$ cat src/rtl/pipeline_mem_arbiter.sv
// pipeline_mem_arbiter: responder side of the pipeline memory handshake.
// Arbitrates instruction fetches and data accesses onto one fixed-latency
// single-port RAM and returns ihit/dhit completion strobes with load data.
module pipeline_mem_arbiter #(
  parameter int unsigned RAM_LAT = 2,
  parameter int unsigned CNT_W   = 4
) (
  input  logic        CLK,
  input  logic        RST,
  input  logic        iREN,
  input  logic [31:0] iaddr,
  input  logic        dREN,
  input  logic        dWEN,
  input  logic [31:0] daddr,
  input  logic [31:0] dstore,
  output logic        ihit,
  output logic        dhit,
  output logic [31:0] iload,
  output logic [31:0] dload,
  output logic        ramREN,
  output logic        ramWEN,
  output logic [31:0] ramaddr,
  output logic [31:0] ramstore,
  input  logic [31:0] ramload
);

  typedef enum logic [1:0] {
    IDLE  = 2'd0,
    IBUSY = 2'd1,
    DBUSY = 2'd2
  } state_t;

  localparam logic [CNT_W-1:0] LAT_C = CNT_W'(RAM_LAT);
  localparam logic [CNT_W-1:0] ONE_C = CNT_W'(1);

  state_t           state_q, state_d;
  logic [CNT_W-1:0] cnt_q, cnt_d;
  logic [31:0]      lat_addr_q, lat_addr_d;
  logic             last_cycle;

  // The access has spent its full latency once the counter reaches RAM_LAT.
  assign last_cycle = (cnt_q == LAT_C);

  // State, latency counter and latched address; reset discards any in-flight access.
  always_ff @(posedge CLK or posedge RST) begin
    if (RST) begin
      state_q    <= IDLE;
      cnt_q      <= '0;
      lat_addr_q <= '0;
    end else begin
      state_q    <= state_d;
      cnt_q      <= cnt_d;
      lat_addr_q <= lat_addr_d;
    end
  end

  // Next-state and output decode; data wins in IDLE, aborts and redirects beat the hit.
  always_comb begin
    state_d    = state_q;
    cnt_d      = cnt_q;
    lat_addr_d = lat_addr_q;
    ihit       = 1'b0;
    dhit       = 1'b0;
    iload      = '0;
    dload      = '0;
    ramREN     = 1'b0;
    ramWEN     = 1'b0;
    ramaddr    = '0;
    ramstore   = '0;

    case (state_q)
      IDLE: begin
        if (dREN || dWEN) begin
          state_d    = DBUSY;
          lat_addr_d = daddr;
          cnt_d      = ONE_C;
        end else if (iREN) begin
          state_d    = IBUSY;
          lat_addr_d = iaddr;
          cnt_d      = ONE_C;
        end
      end

      IBUSY: begin
        ramREN  = 1'b1;
        ramaddr = lat_addr_q;
        if (!iREN) begin
          state_d = IDLE;
          cnt_d   = '0;
        end else if (iaddr != lat_addr_q) begin
          lat_addr_d = iaddr;
          cnt_d      = ONE_C;
        end else if (last_cycle) begin
          ihit    = 1'b1;
          iload   = ramload;
          state_d = IDLE;
          cnt_d   = '0;
        end else begin
          cnt_d = cnt_q + ONE_C;
        end
      end

      DBUSY: begin
        ramaddr  = lat_addr_q;
        ramWEN   = dWEN;
        ramREN   = dREN & ~dWEN;
        ramstore = dstore;
        if (!(dREN || dWEN)) begin
          state_d = IDLE;
          cnt_d   = '0;
        end else if (last_cycle) begin
          dhit    = 1'b1;
          dload   = ramload;
          state_d = IDLE;
          cnt_d   = '0;
        end else begin
          cnt_d = cnt_q + ONE_C;
        end
      end

      default: begin
        state_d = IDLE;
        cnt_d   = '0;
      end
    endcase
  end

endmodule
$ cat config.mk
export PLATFORM = ihp-sg13g2
export DESIGN_NAME = pipeline_mem_arbiter
export DESIGN_NICKNAME = d
export VERILOG_FILES = /design/src/rtl/pipeline_mem_arbiter.sv
export SDC_FILE = /design/constraint.sdc
export NUM_CORES = 1
export LEC_CHECK = 0
export BUFFER_PORTS_ARGS = -buffer_cell sg13g2_buf_2
export CAP_MARGIN = 40
export CORE_ASPECT_RATIO = 1.5
export CORE_MARGIN = 17
export CORE_UTILIZATION = 43
export DETAILED_ROUTE_END_ITERATION = 7
export GPL_ROUTABILITY_DRIVEN = 0
export PLACE_DENSITY = 0.82
export SETUP_SLACK_MARGIN = 0.1
export SLEW_MARGIN = 20
export SYNTH_ARGS = -nofsm -noshare
export SYNTH_HDL_FRONTEND = slang
export SYNTH_SLANG_ARGS = --single-unit
$ cat constraint.sdc
create_clock -name CLK -period 2.3 [get_ports CLK]
set_clock_uncertainty 0.2 [all_clocks]
set_input_delay 0.46 -clock CLK [delete_from_list [all_inputs] [get_ports CLK]]
set_output_delay 0.46 -clock CLK [all_outputs]
set_load 0.01 [all_outputs]
==> flow_metrics.env, run 1 <==
export IMPL_hold_path_class="reg -> reg"
export IMPL_synth_top_area_share_pct=33.2
export IMPL_power_switching_uw=972
export IMPL_required_ns=2.19
export IMPL_grt_pass1_vias=3606
export IMPL_ys_types=31
export IMPL_regArea_mm2=0.00186
export IMPL_critPathMaxFanout=3
export IMPL_synthMostInstantiatedCell="and2_1"
export IMPL_n_tap_cell=0
export IMPL_wl_per_cell_um=27.8
export IMPL_cp_start_kind="input pin"
export IMPL_core_rowCount=36
export IMPL_cpMostUsedCell="buf_1"
export IMPL_tns_ns=-6.53
export IMPL_io_pins=265
export IMPL_stdcell_count=693
export IMPL_fill_cells=551
export IMPL_cts_tree="done"
export IMPL_power_per_cell_area_mw_per_mm2=366
export IMPL_max_slew_margin_pct=86.0
export IMPL_fin_crit_ns=2.52
export IMPL_dr_wl_metal3_mm=8.61
export IMPL_drt_pass1_iterations=4
export IMPL_violations="setup timing"
export IMPL_fin_crit_sh_pct=110
export IMPL_grt_pass1_wl_mm=26.8
export IMPL_die_h_um=174
export IMPL_path_cells="buf_2 -> xnor2_1 -> nand4_1 -> buf_2 -> or4_1 -> nor2_2 -> buf_1 -> buf_1 -> buf_1 -> buf_1 -> buf_1 -> buf_1 -> buf_1 -> buf_1 -> buf_1 -> buf_2 -> buf_2 -> buf_2 -> buf_8 -> buf_1 -> a22oi_1 -> o21ai_1"
export IMPL_dieArea_mm2=0.0221
export IMPL_dp_hpwl_mm=15.7
export IMPL_initial_core_util_pct=44.5
export IMPL_drc_errors=0
export IMPL_design_core_area_mm2=0.0126
export IMPL_metal3_usage_pct=16.6
export IMPL_finalPower_mw=3.30
export IMPL_drv_cap=0
export IMPL_syn_avg_cell_area_um2=16.1
export IMPL_drv_fanout=0
export IMPL_synthesis_nets=482
export IMPL_rr_startpoint="lat_addr_q[29]$_DFFE_PP0P_"
export IMPL_use_metal4_pct=0.248
export IMPL_drt_iter0_markers=177
export IMPL_yosysWarnings=1
export IMPL_detail_route_antenna_nets=0
export IMPL_cp_arrival_ns=2.41
export IMPL_cts_buffers=9
export IMPL_cts_root_buf="buf_4"
export IMPL_grt_util_metal2_pct=27.9
export IMPL_internal_power_mw=2.33
export IMPL_antenna_found_initial=0
export IMPL_p_leak_nw=317
export IMPL_setup_worst_path_end_class="register"
export IMPL_dp_cells=648
export IMPL_clk_pin_slew_worst_paths_ns=0.04
export IMPL_yosys_register_bits=38
export IMPL_htree_levels=3
export IMPL_switching_share_pct=29.5
export IMPL_layout_drive_gt1_share_pct=44.9
export IMPL_clk_latency_ns=0.22
export IMPL_syn_inst=349
export IMPL_netlist_top_cells_area="dfrbpq_1, and2_1, mux2_1, xnor2_1, xor2_1"
export IMPL_cpPeakStageDelay_ns=0.21
export IMPL_max_freq_mhz=396
export IMPL_grt_usage_pct=10.9
export IMPL_nNetsFinal=826
export IMPL_clkPwrFrac_pct=8.9
export IMPL_worst_slack_ns=-0.223
export IMPL_slew_violations=0
export IMPL_worst_pin_slew_ns=0.351
export IMPL_worstSetupPathType="in -> reg"
export IMPL_grt_max_degree=9
export IMPL_yosys_area_top_type="dfrbpq_1"
export IMPL_wl_mm=19.3
export IMPL_cpMaxStageDelayCell="or4_1"
export IMPL_detailroute_via_count=3761
export IMPL_setup_viol=38
export IMPL_combPwrFrac_pct=45.7
export IMPL_synth_seq_area_share_pct=33.2
export IMPL_io_buffers=264
export IMPL_wl_metal2_mm=9.76
export IMPL_hold_viol=0
export IMPL_top_usage_layer="Metal2"
export IMPL_vdd_ir_drop_worst_mv=4.60
export IMPL_globalRoute_totalOverflow=0
export IMPL_cts_sinks=38
export IMPL_clock_path_buffers=2
export IMPL_power_share_sequential_pct=45.4
export IMPL_netlist_area_mm2=0.00561
export IMPL_vias_per_cell=5.43
export IMPL_cts_hold_buf=0
export IMPL_synth_top_cells_by_count="and2_1, mux2_1, dfrbpq_1"
export IMPL_setup_worst_path_start="iaddr[30]"
export IMPL_multi_input_area_mm2=0.00343
export IMPL_n_antenna_cell=0
export IMPL_syn_to_final_growth_pct=60.8
export IMPL_ys_dominant_reg_cell="dfrbpq_1"
export IMPL_hold_start="lat_addr_q[30]$_DFFE_PP0P_"
export IMPL_status="complete, but fails checks"
export IMPL_rsz0062_at_grt="yes"
export IMPL_metal4_length_um=897
export IMPL_die_w_um=127
-- per-layer routing --
layer   vias to the layer above  share of wire [%]
Metal5                        -              0.057
Metal2                     1740                 51
Metal1                     1872                  -
Metal4                        4                4.7
Metal3                      145                 45
-- kinds of logic after synthesis --
family | after synthesis | share of synthesized area, %
AOI/OAI and AO/OA | 13 | 2.49
DFF | 38 | 33.2
and+or+nand+nor | 171 | 28.6
xor gates and xnor gates | 32 | 8.28
buffers and inverters | 30 | 6.37
muxes | 65 | 21.1
-- path summary, 6_finish.rpt --
path,slack [ns],to,cells after the start
setup / recovery,-0.22,cnt_q[1]$_DFFE_PP0P_,22
hold / removal,0.14,lat_addr_q[30]$_DFFE_PP0P_,1
setup reg to reg,-0.16,cnt_q[1]$_DFFE_PP0P_,21
hold reg to reg,0.14,lat_addr_q[30]$_DFFE_PP0P_,1
max in group asynchronous,1.07,lat_addr_q[25]$_DFFE_PP0P_,4
min in group asynchronous,0.39,lat_addr_q[24]$_DFFE_PP0P_,2
-- metrics by stage --
step / area [µm²] / hold slack (ns) / setup WS, ns / util, %
after floorplan: 5610 / 0.0934 / 0.204 / -
after global placement: 8120 / 0.112 / -0.185 / 64.5
after detailed placement: 8120 / 0.132 / -0.199 / 64.5
after CTS: 8570 / 0.143 / -0.0530 / 68.0
after global routing: 9020 / 0.155 / -0.312 / 71.5
final: 9020 / 0.143 / -0.223 / 71.5
-- registers in the layout (all words and copies together), names as in the netlist --
register    flops
state_q         2
lat_addr_q     32
cnt_q           4
-- what timing repair did --
action | in CTS | in global routing
setup endpoints to repair | 41 | 116
setup buffers | 25 | 9
endpoints found under the hold margin | 0 | 0
resized for setup | 18 | 34
pin swaps | 16 | 18
-- layout by cell type (no fill, tap or decap), types with 4 or more instances in the layout --
cell type	n
and2_1	130
buf_1	68
buf_16	9
buf_2	274
buf_4	10
buf_8	7
dfrbpq_1	38
inv_1	6
mux2_1	63
nand4_1	5
nor2_1	4
nor2b_1	4
nor3_1	4
nor4_2	4
o21ai_1	5
xnor2_1	16
xor2_1	16
-- power by group through the flow --
stage / Clock [mW] / Sequential (mW) / Combinational (mW)
2_1_floorplan: 0 / 1.44 / 0.839
3_3_place_gp: 0 / 1.49 / 1.32
3_5_place_dp: 0 / 1.50 / 1.35
4_1_cts: 0.300 / 1.50 / 1.38
5_1_grt: 0.323 / 1.53 / 1.62
6_report: 0.293 / 1.50 / 1.51
-- cell type report --
type	count	share of cell area, %
Timing Repair Buffer	359	39.5
Multi-Input combinational cell	281	38.0
Sequential cell	38	20.6
Clock buffer	9	1.45
Inverter	4	0.241
Clock inverter	2	0.121
-- worst max-delay path: cells and delay by family --
| kind | cells | cell delay, ns |
|---|---|---|
| xor gates and xnor gates | 1 | 0.08 |
| buffers and inverters | 16 | 1.18 |
| and+or+nand+nor | 3 | 0.49 |
| AOI/OAI and AO/OA | 2 | 0.19 |
Power figures use the tool's default switching activity.
==> inputs of run 2 (changes only) <==
--- a/config.mk
+++ b/config.mk
@@ -14,6 +14,7 @@
 export GPL_ROUTABILITY_DRIVEN = 0
 export PLACE_DENSITY = 0.82
 export SETUP_SLACK_MARGIN = 0.1
+export SKIP_CTS_REPAIR_TIMING = 1
 export SLEW_MARGIN = 20
 export SYNTH_ARGS = -nofsm -noshare
 export SYNTH_HDL_FRONTEND = slang
==> run 2 against run 1 <==
- the flow still finishes with violations (setup timing)
- final cell count decreased by 3.8%
- sequential power barely moved
- non-clock buffer count decreased by 26
- sequential share of layout area up 1.3 points
- via count is 5.7% lower
==> flow_metrics.env, run 2 (synthesized netlist as in run 1, its figures left out) <==
export IMPL_max_freq_mhz=422
export IMPL_hold_path_class="reg -> reg"
export IMPL_worst_slack_ns=-0.0713
export IMPL_largest_register="lat_addr_q"
export IMPL_globalRoute_totalOverflow=0
export IMPL_vdd_ir_drop_worst_mv=5.95
export IMPL_dp_hpwl_mm=15.7
export IMPL_violations="setup timing"
export IMPL_internal_power_mw=2.23
export IMPL_top_usage_layer="Metal2"
export IMPL_layout_drive_gt1_share_pct=45.1
export IMPL_die_h_um=174
export IMPL_n_antenna_cell=0
export IMPL_drt_pass1_iterations=4
export IMPL_drv_cap=0
export IMPL_clk_pin_slew_worst_paths_ns=0.04
export IMPL_die_w_um=127
export IMPL_initial_core_util_pct=44.5
export IMPL_max_slew_margin_pct=85.9
export IMPL_use_metal4_pct=0.165
export IMPL_postLayoutCellArea_mm2=0.00849
export IMPL_io_pins=265
export IMPL_cts_buffers=9
export IMPL_setup_worst_path_end_class="primary output"
export IMPL_detail_route_antenna_nets=0
export IMPL_cp_top_family="simple AND/OR/NAND/NOR gates"
export IMPL_detailroute_via_count=3547
export IMPL_worst_pin_slew_ns=0.353
export IMPL_final_cell_mix="buf_2, and2_1, mux2_1, buf_1, dfrbpq_1"
export IMPL_finalPower_mw=3.17
export IMPL_syn_to_final_growth_pct=51.4
export IMPL_hold_viol=0
export IMPL_slew_violations=0
export IMPL_antenna_found_initial=0
export IMPL_htree_levels=3
export IMPL_grt_util_metal2_pct=26.6
export IMPL_required_ns=1.64
export IMPL_final_common_cell="buf_2"
export IMPL_n_tap_cell=0
export IMPL_grt_usage_pct=10.5
export IMPL_design_core_area_mm2=0.0126
export IMPL_status="complete, but fails checks"
export IMPL_grt_pass1_vias=3455
export IMPL_cts_tree="done"
export IMPL_clock_path_buffers=2
export IMPL_power_switching_uw=941
export IMPL_cts_root_buf="buf_4"
export IMPL_wl_mm=18.3
export IMPL_dieArea_mm2=0.0221
export IMPL_p_leak_nw=330
export IMPL_setup_viol=30
export IMPL_place_area_mm2=0.00812
export IMPL_fin_crit_sh_pct=103
export IMPL_combPwrFrac_pct=43.5
export IMPL_drt_iter0_markers=174
export IMPL_critPathMaxFanout=5
export IMPL_place_ws_ns=-0.199
export IMPL_drv_fanout=0
export IMPL_cpMostUsedCell="buf_2"
export IMPL_largest_reg_flops=32
export IMPL_rsz0062_at_grt="yes"
export IMPL_worstSetupPathType="in -> out"
export IMPL_path_cells="buf_16 -> xnor2_1 -> nand4_1 -> buf_2 -> or4_1 -> nor2_2 -> and3_2 -> buf_1 -> buf_8 -> and2_1 -> buf_2"
export IMPL_final_util_pct=67.4
export IMPL_rrSetupSlack_ns=0.33
export IMPL_core_rowCount=36
export IMPL_clkPwrFrac_pct=9.3
export IMPL_cp_num_buf_inv=5
export IMPL_io_buffers=264
export IMPL_cts_sinks=38
export IMPL_metal3_usage_pct=16.3
export IMPL_drc_errors=0
export IMPL_clk_latency_ns=0.22
export IMPL_cpMaxStageDelayCell="nand4_1"
export IMPL_vias_per_cell=5.32
export IMPL_power_per_cell_area_mw_per_mm2=374
export IMPL_grt_max_degree=9
export IMPL_grt_pass1_wl_mm=25.8
export IMPL_wl_per_cell_um=27.4
export IMPL_reg_top3="lat_addr_q (32), cnt_q (4), state_q (2)"
export IMPL_power_share_sequential_pct=47.2
export IMPL_cp_arrival_ns=1.71
export IMPL_fin_crit_ns=2.37
export IMPL_cpPeakStageDelay_ns=0.20
export IMPL_nNetsFinal=800
export IMPL_cp_start_kind="input pin"
export IMPL_switching_share_pct=29.7
-- run 2: area by class of cell --
cell class | count | area, µm²
clock inverter | 2 | 10.9
sequential | 38 | 1860
multi-input combinational | 281 | 3420
inverter | 4 | 21.8
fill | 614 | 4110
timing repair buffer | 333 | 3050
clock buffer | 9 | 131
-- run 2: power by group through the flow --
stage | Clock, mW | Combinational, mW | Sequential [mW]
global placement | 0 | 1.32 | 1.49
detailed placement | 0 | 1.35 | 1.50
floorplan | 0 | 0.839 | 1.44
CTS | 0.300 | 1.35 | 1.50
global route | 0.324 | 1.49 | 1.53
finish | 0.295 | 1.38 | 1.50
-- run 2: final timing paths --
| path | startpoint | endpoint | depth (start not counted) |
|---|---|---|---|
| worst max-delay path | iaddr[29] | iload[22] | 11 |
| max in group asynchronous | RST | cnt_q[2]$_DFFE_PP0P_ | 4 |
| min in group asynchronous | RST | lat_addr_q[24]$_DFFE_PP0P_ | 2 |
| worst min-delay path | state_q[1]$_DFFE_PP0P_ | state_q[1]$_DFFE_PP0P_ | 1 |
| worst min register to register | state_q[1]$_DFFE_PP0P_ | state_q[1]$_DFFE_PP0P_ | 1 |
| worst max register to register | lat_addr_q[29]$_DFFE_PP0P_ | lat_addr_q[29]$_DFFE_PP0P_ | 10 |
-- run 2: per-layer routing --
metal | share of wire [%] | vias up | wire, µm
Metal1 | - | 1818 | -
Metal2 | 52 | 1632 | 9460
Metal4 | 2.6 | 0 | 478
Metal5 | 0 | - | 0
Metal3 | 46 | 97 | 8330
-- run 2: stage by stage --
step	cells	setup TNS (ns)	hold WS, ns
after CTS	659	-4.96	0.143
after global routing	667	-3.70	0.145
after global placement	648	-4.73	0.112
final	667	-1.44	0.132
after detailed placement	648	-4.91	0.132
after floorplan	349	0	0.0934
-- run 2: worst register-to-register path, stage by stage, from the launching register on --
cell and delay, ns:
dfrbpq_1 0.21, xnor2_1 0.11, nand4_1 0.20, buf_2 0.13
or4_1 0.18, buf_1 0.08, buf_1 0.06, o21ai_1 0.10
a21oi_2 0.16, buf_1 0.24, mux2_1 0.18
==> inputs of run 3 (changes only) <==
--- a/config.mk
+++ b/config.mk
@@ -9,10 +9,10 @@
 export CAP_MARGIN = 40
 export CORE_ASPECT_RATIO = 1.5
 export CORE_MARGIN = 17
-export CORE_UTILIZATION = 43
+export CORE_UTILIZATION = 47
 export DETAILED_ROUTE_END_ITERATION = 7
 export GPL_ROUTABILITY_DRIVEN = 0
-export PLACE_DENSITY = 0.82
+export PLACE_DENSITY = 0.89
 export SETUP_SLACK_MARGIN = 0.1
 export SKIP_CTS_REPAIR_TIMING = 1
 export SLEW_MARGIN = 20
==> constraint.sdc (replaced) <==
create_clock -name CLK -period 3.1 [get_ports CLK]
set_clock_uncertainty 0.2 [all_clocks]
set_input_delay 0.62 -clock CLK [delete_from_list [all_inputs] [get_ports CLK]]
set_output_delay 0.62 -clock CLK [all_outputs]
set_load 0.01 [all_outputs]
==> run 3 against run 2 <==
- the flow now finishes without violations
- register-to-register slack gained 0.80 ns
- sequential share of layout area increased by 1.1 points
- design area down 4.9%
- global-route usage grew 0.81 points
- combinational power shrank 28%
- critical endpoint is now iload[28]
- largest power group unchanged
==> flow_metrics.env, run 3 (synthesized netlist as in run 1, its figures left out) <==
export IMPL_status="finished, final reports clean"
export IMPL_io_pins=265
export IMPL_grt_max_degree=9
export IMPL_detail_route_antenna_nets=0
export IMPL_grt_usage_pct=11.3
export IMPL_wl_per_cell_um=27.8
export IMPL_grt_pass1_wl_mm=26.1
export IMPL_n_antenna_cell=0
export IMPL_nNetsFinal=767
export IMPL_worst_slack_ns=0.255
export IMPL_metal4_length_um=254
export IMPL_htree_levels=3
export IMPL_dieArea_mm2=0.0207
export IMPL_fin_crit_sh_pct=91.8
export IMPL_internal_power_mw=1.63
export IMPL_fill_cells=537
export IMPL_largest_register="lat_addr_q"
export IMPL_power_share_sequential_pct=47.8
export IMPL_dr_wl_metal3_mm=8.30
export IMPL_fin_crit_ns=2.85
export IMPL_max_freq_mhz=351
export IMPL_cp_start_kind="input pin"
export IMPL_clk_pin_slew_worst_paths_ns=0.04
export IMPL_syn_to_final_growth_pct=44.0
export IMPL_final_common_cell="buf_2"
export IMPL_dp_hpwl_mm=15.5
export IMPL_regArea_mm2=0.00186
export IMPL_initial_core_util_pct=49.1
export IMPL_setup_viol=0
export IMPL_multi_input_area_mm2=0.00339
export IMPL_wl_mm=17.6
export IMPL_grt_pass1_vias=3546
export IMPL_drv_fanout=0
export IMPL_hold_viol=0
export IMPL_cts_root_buf="buf_4"
export IMPL_wl_metal2_mm=9.07
export IMPL_die_h_um=168
export IMPL_io_buffers=264
export IMPL_largest_reg_flops=32
export IMPL_detailroute_via_count=3392
export IMPL_max_slew_margin_pct=80.7
export IMPL_cts_tree="done"
export IMPL_switching_share_pct=29.6
export IMPL_globalRoute_totalOverflow=0
export IMPL_reg_top3="lat_addr_q (32), cnt_q (4), state_q (2)"
export IMPL_clk_latency_ns=0.22
export IMPL_setup_worst_path_end_class="primary output"
export IMPL_hold_ws_ns=0.145
export IMPL_worst_pin_slew_ns=0.484
export IMPL_drv_cap=0
export IMPL_design_core_area_mm2=0.0114
export IMPL_place_ws_ns=0.183
export IMPL_vdd_ir_drop_worst_mv=5.74
export IMPL_cts_sinks=38
export IMPL_layout_drive_gt1_share_pct=44.2
export IMPL_p_leak_nw=275
export IMPL_cts_buffers=9
export IMPL_cp_arrival_ns=2.03
export IMPL_final_cell_mix="buf_2, and2_1, mux2_1, dfrbpq_1, buf_1"
export IMPL_power_switching_uw=685
export IMPL_clock_path_buffers=2
export IMPL_antenna_found_initial=0
export IMPL_hold_path_class="reg -> reg"
export IMPL_required_ns=2.28
export IMPL_core_rowCount=34
export IMPL_drt_pass1_iterations=4
export IMPL_vias_per_cell=5.35
export IMPL_worstSetupPathType="in -> out"
export IMPL_drt_iter0_markers=181
export IMPL_n_tap_cell=0
export IMPL_tns_ns=0
export IMPL_slew_violations=0
export IMPL_finalPower_mw=2.32
export IMPL_rsz0062_at_grt="no"
export IMPL_critPathMaxFanout=8
export IMPL_clkPwrFrac_pct=9.3
export IMPL_combPwrFrac_pct=42.9
export IMPL_power_per_cell_area_mw_per_mm2=287
export IMPL_drc_errors=0
export IMPL_die_w_um=123
-- run 3: changes by cell type in the layout (fill, tap and decap cells not counted), moves of 2 or more --
cell,change
and3_1,+2
and3_2,-2
buf_1,-20
buf_2,-6
buf_8,-6
nor4_1,+2
nor4_2,-2
-- run 3: final cells by class --
type	count	share of cell area, %
Sequential cell	38	23.1
Timing Repair Buffer	300	32.9
Multi-Input combinational cell	281	42.0
Inverter	4	0.270
Clock inverter	2	0.135
Clock buffer	9	1.62
-- run 3: power groups by stage --
stage | Sequential, mW | Clock (mW) | Combinational (mW)
after floorplan | 1.07 | 0 | 0.623
after global placement | 1.10 | 0 | 0.967
after detailed placement | 1.11 | 0 | 0.991
after CTS | 1.11 | 0.217 | 0.994
after global routing | 1.13 | 0.237 | 1.07
final | 1.11 | 0.215 | 0.993
-- run 3: critical path: stages --
cell,delay [ns]
buf_2,0.07
xor2_1,0.10
nor4_1,0.22
nand4_1,0.15
buf_2,0.12
nor2_2,0.11
and3_1,0.23
buf_1,0.19
and2_1,0.13
buf_2,0.08
-- run 3: path summary, 6_finish.rpt --
path | slack [ns] | cells after the start | to | startpoint
max | 0.25 | 10 | iload[28] | iaddr[27]
min | 0.14 | 1 | lat_addr_q[11]$_DFFE_PP0P_ | lat_addr_q[11]$_DFFE_PP0P_
max reg2reg | 1.13 | 9 | lat_addr_q[4]$_DFFE_PP0P_ | lat_addr_q[27]$_DFFE_PP0P_
min reg2reg | 0.14 | 1 | lat_addr_q[11]$_DFFE_PP0P_ | lat_addr_q[11]$_DFFE_PP0P_
max in group asynchronous | 1.74 | 4 | lat_addr_q[31]$_DFFE_PP0P_ | RST
min in group asynchronous | 0.49 | 2 | lat_addr_q[27]$_DFFE_PP0P_ | RST
-- run 3: routing by layer --
layer / part of all wire, % / global-route usage [%] / vias up
Metal1: - / - / 1753
Metal2: 51 / 28.4 / 1593
Metal3: 47 / 18.2 / 46
Metal4: 1.4 / 0 / 0
Metal5: 0 / 0 / -
-- run 3: per-stage QoR --
stage | util (%) | cells | area (µm²)
after floorplan | - | 349 | 5610
after global placement | 69.4 | 622 | 7920
after detailed placement | 69.4 | 622 | 7920
after CTS | 70.7 | 633 | 8070
after global routing | 70.7 | 634 | 8070
final | 70.7 | 634 | 8070
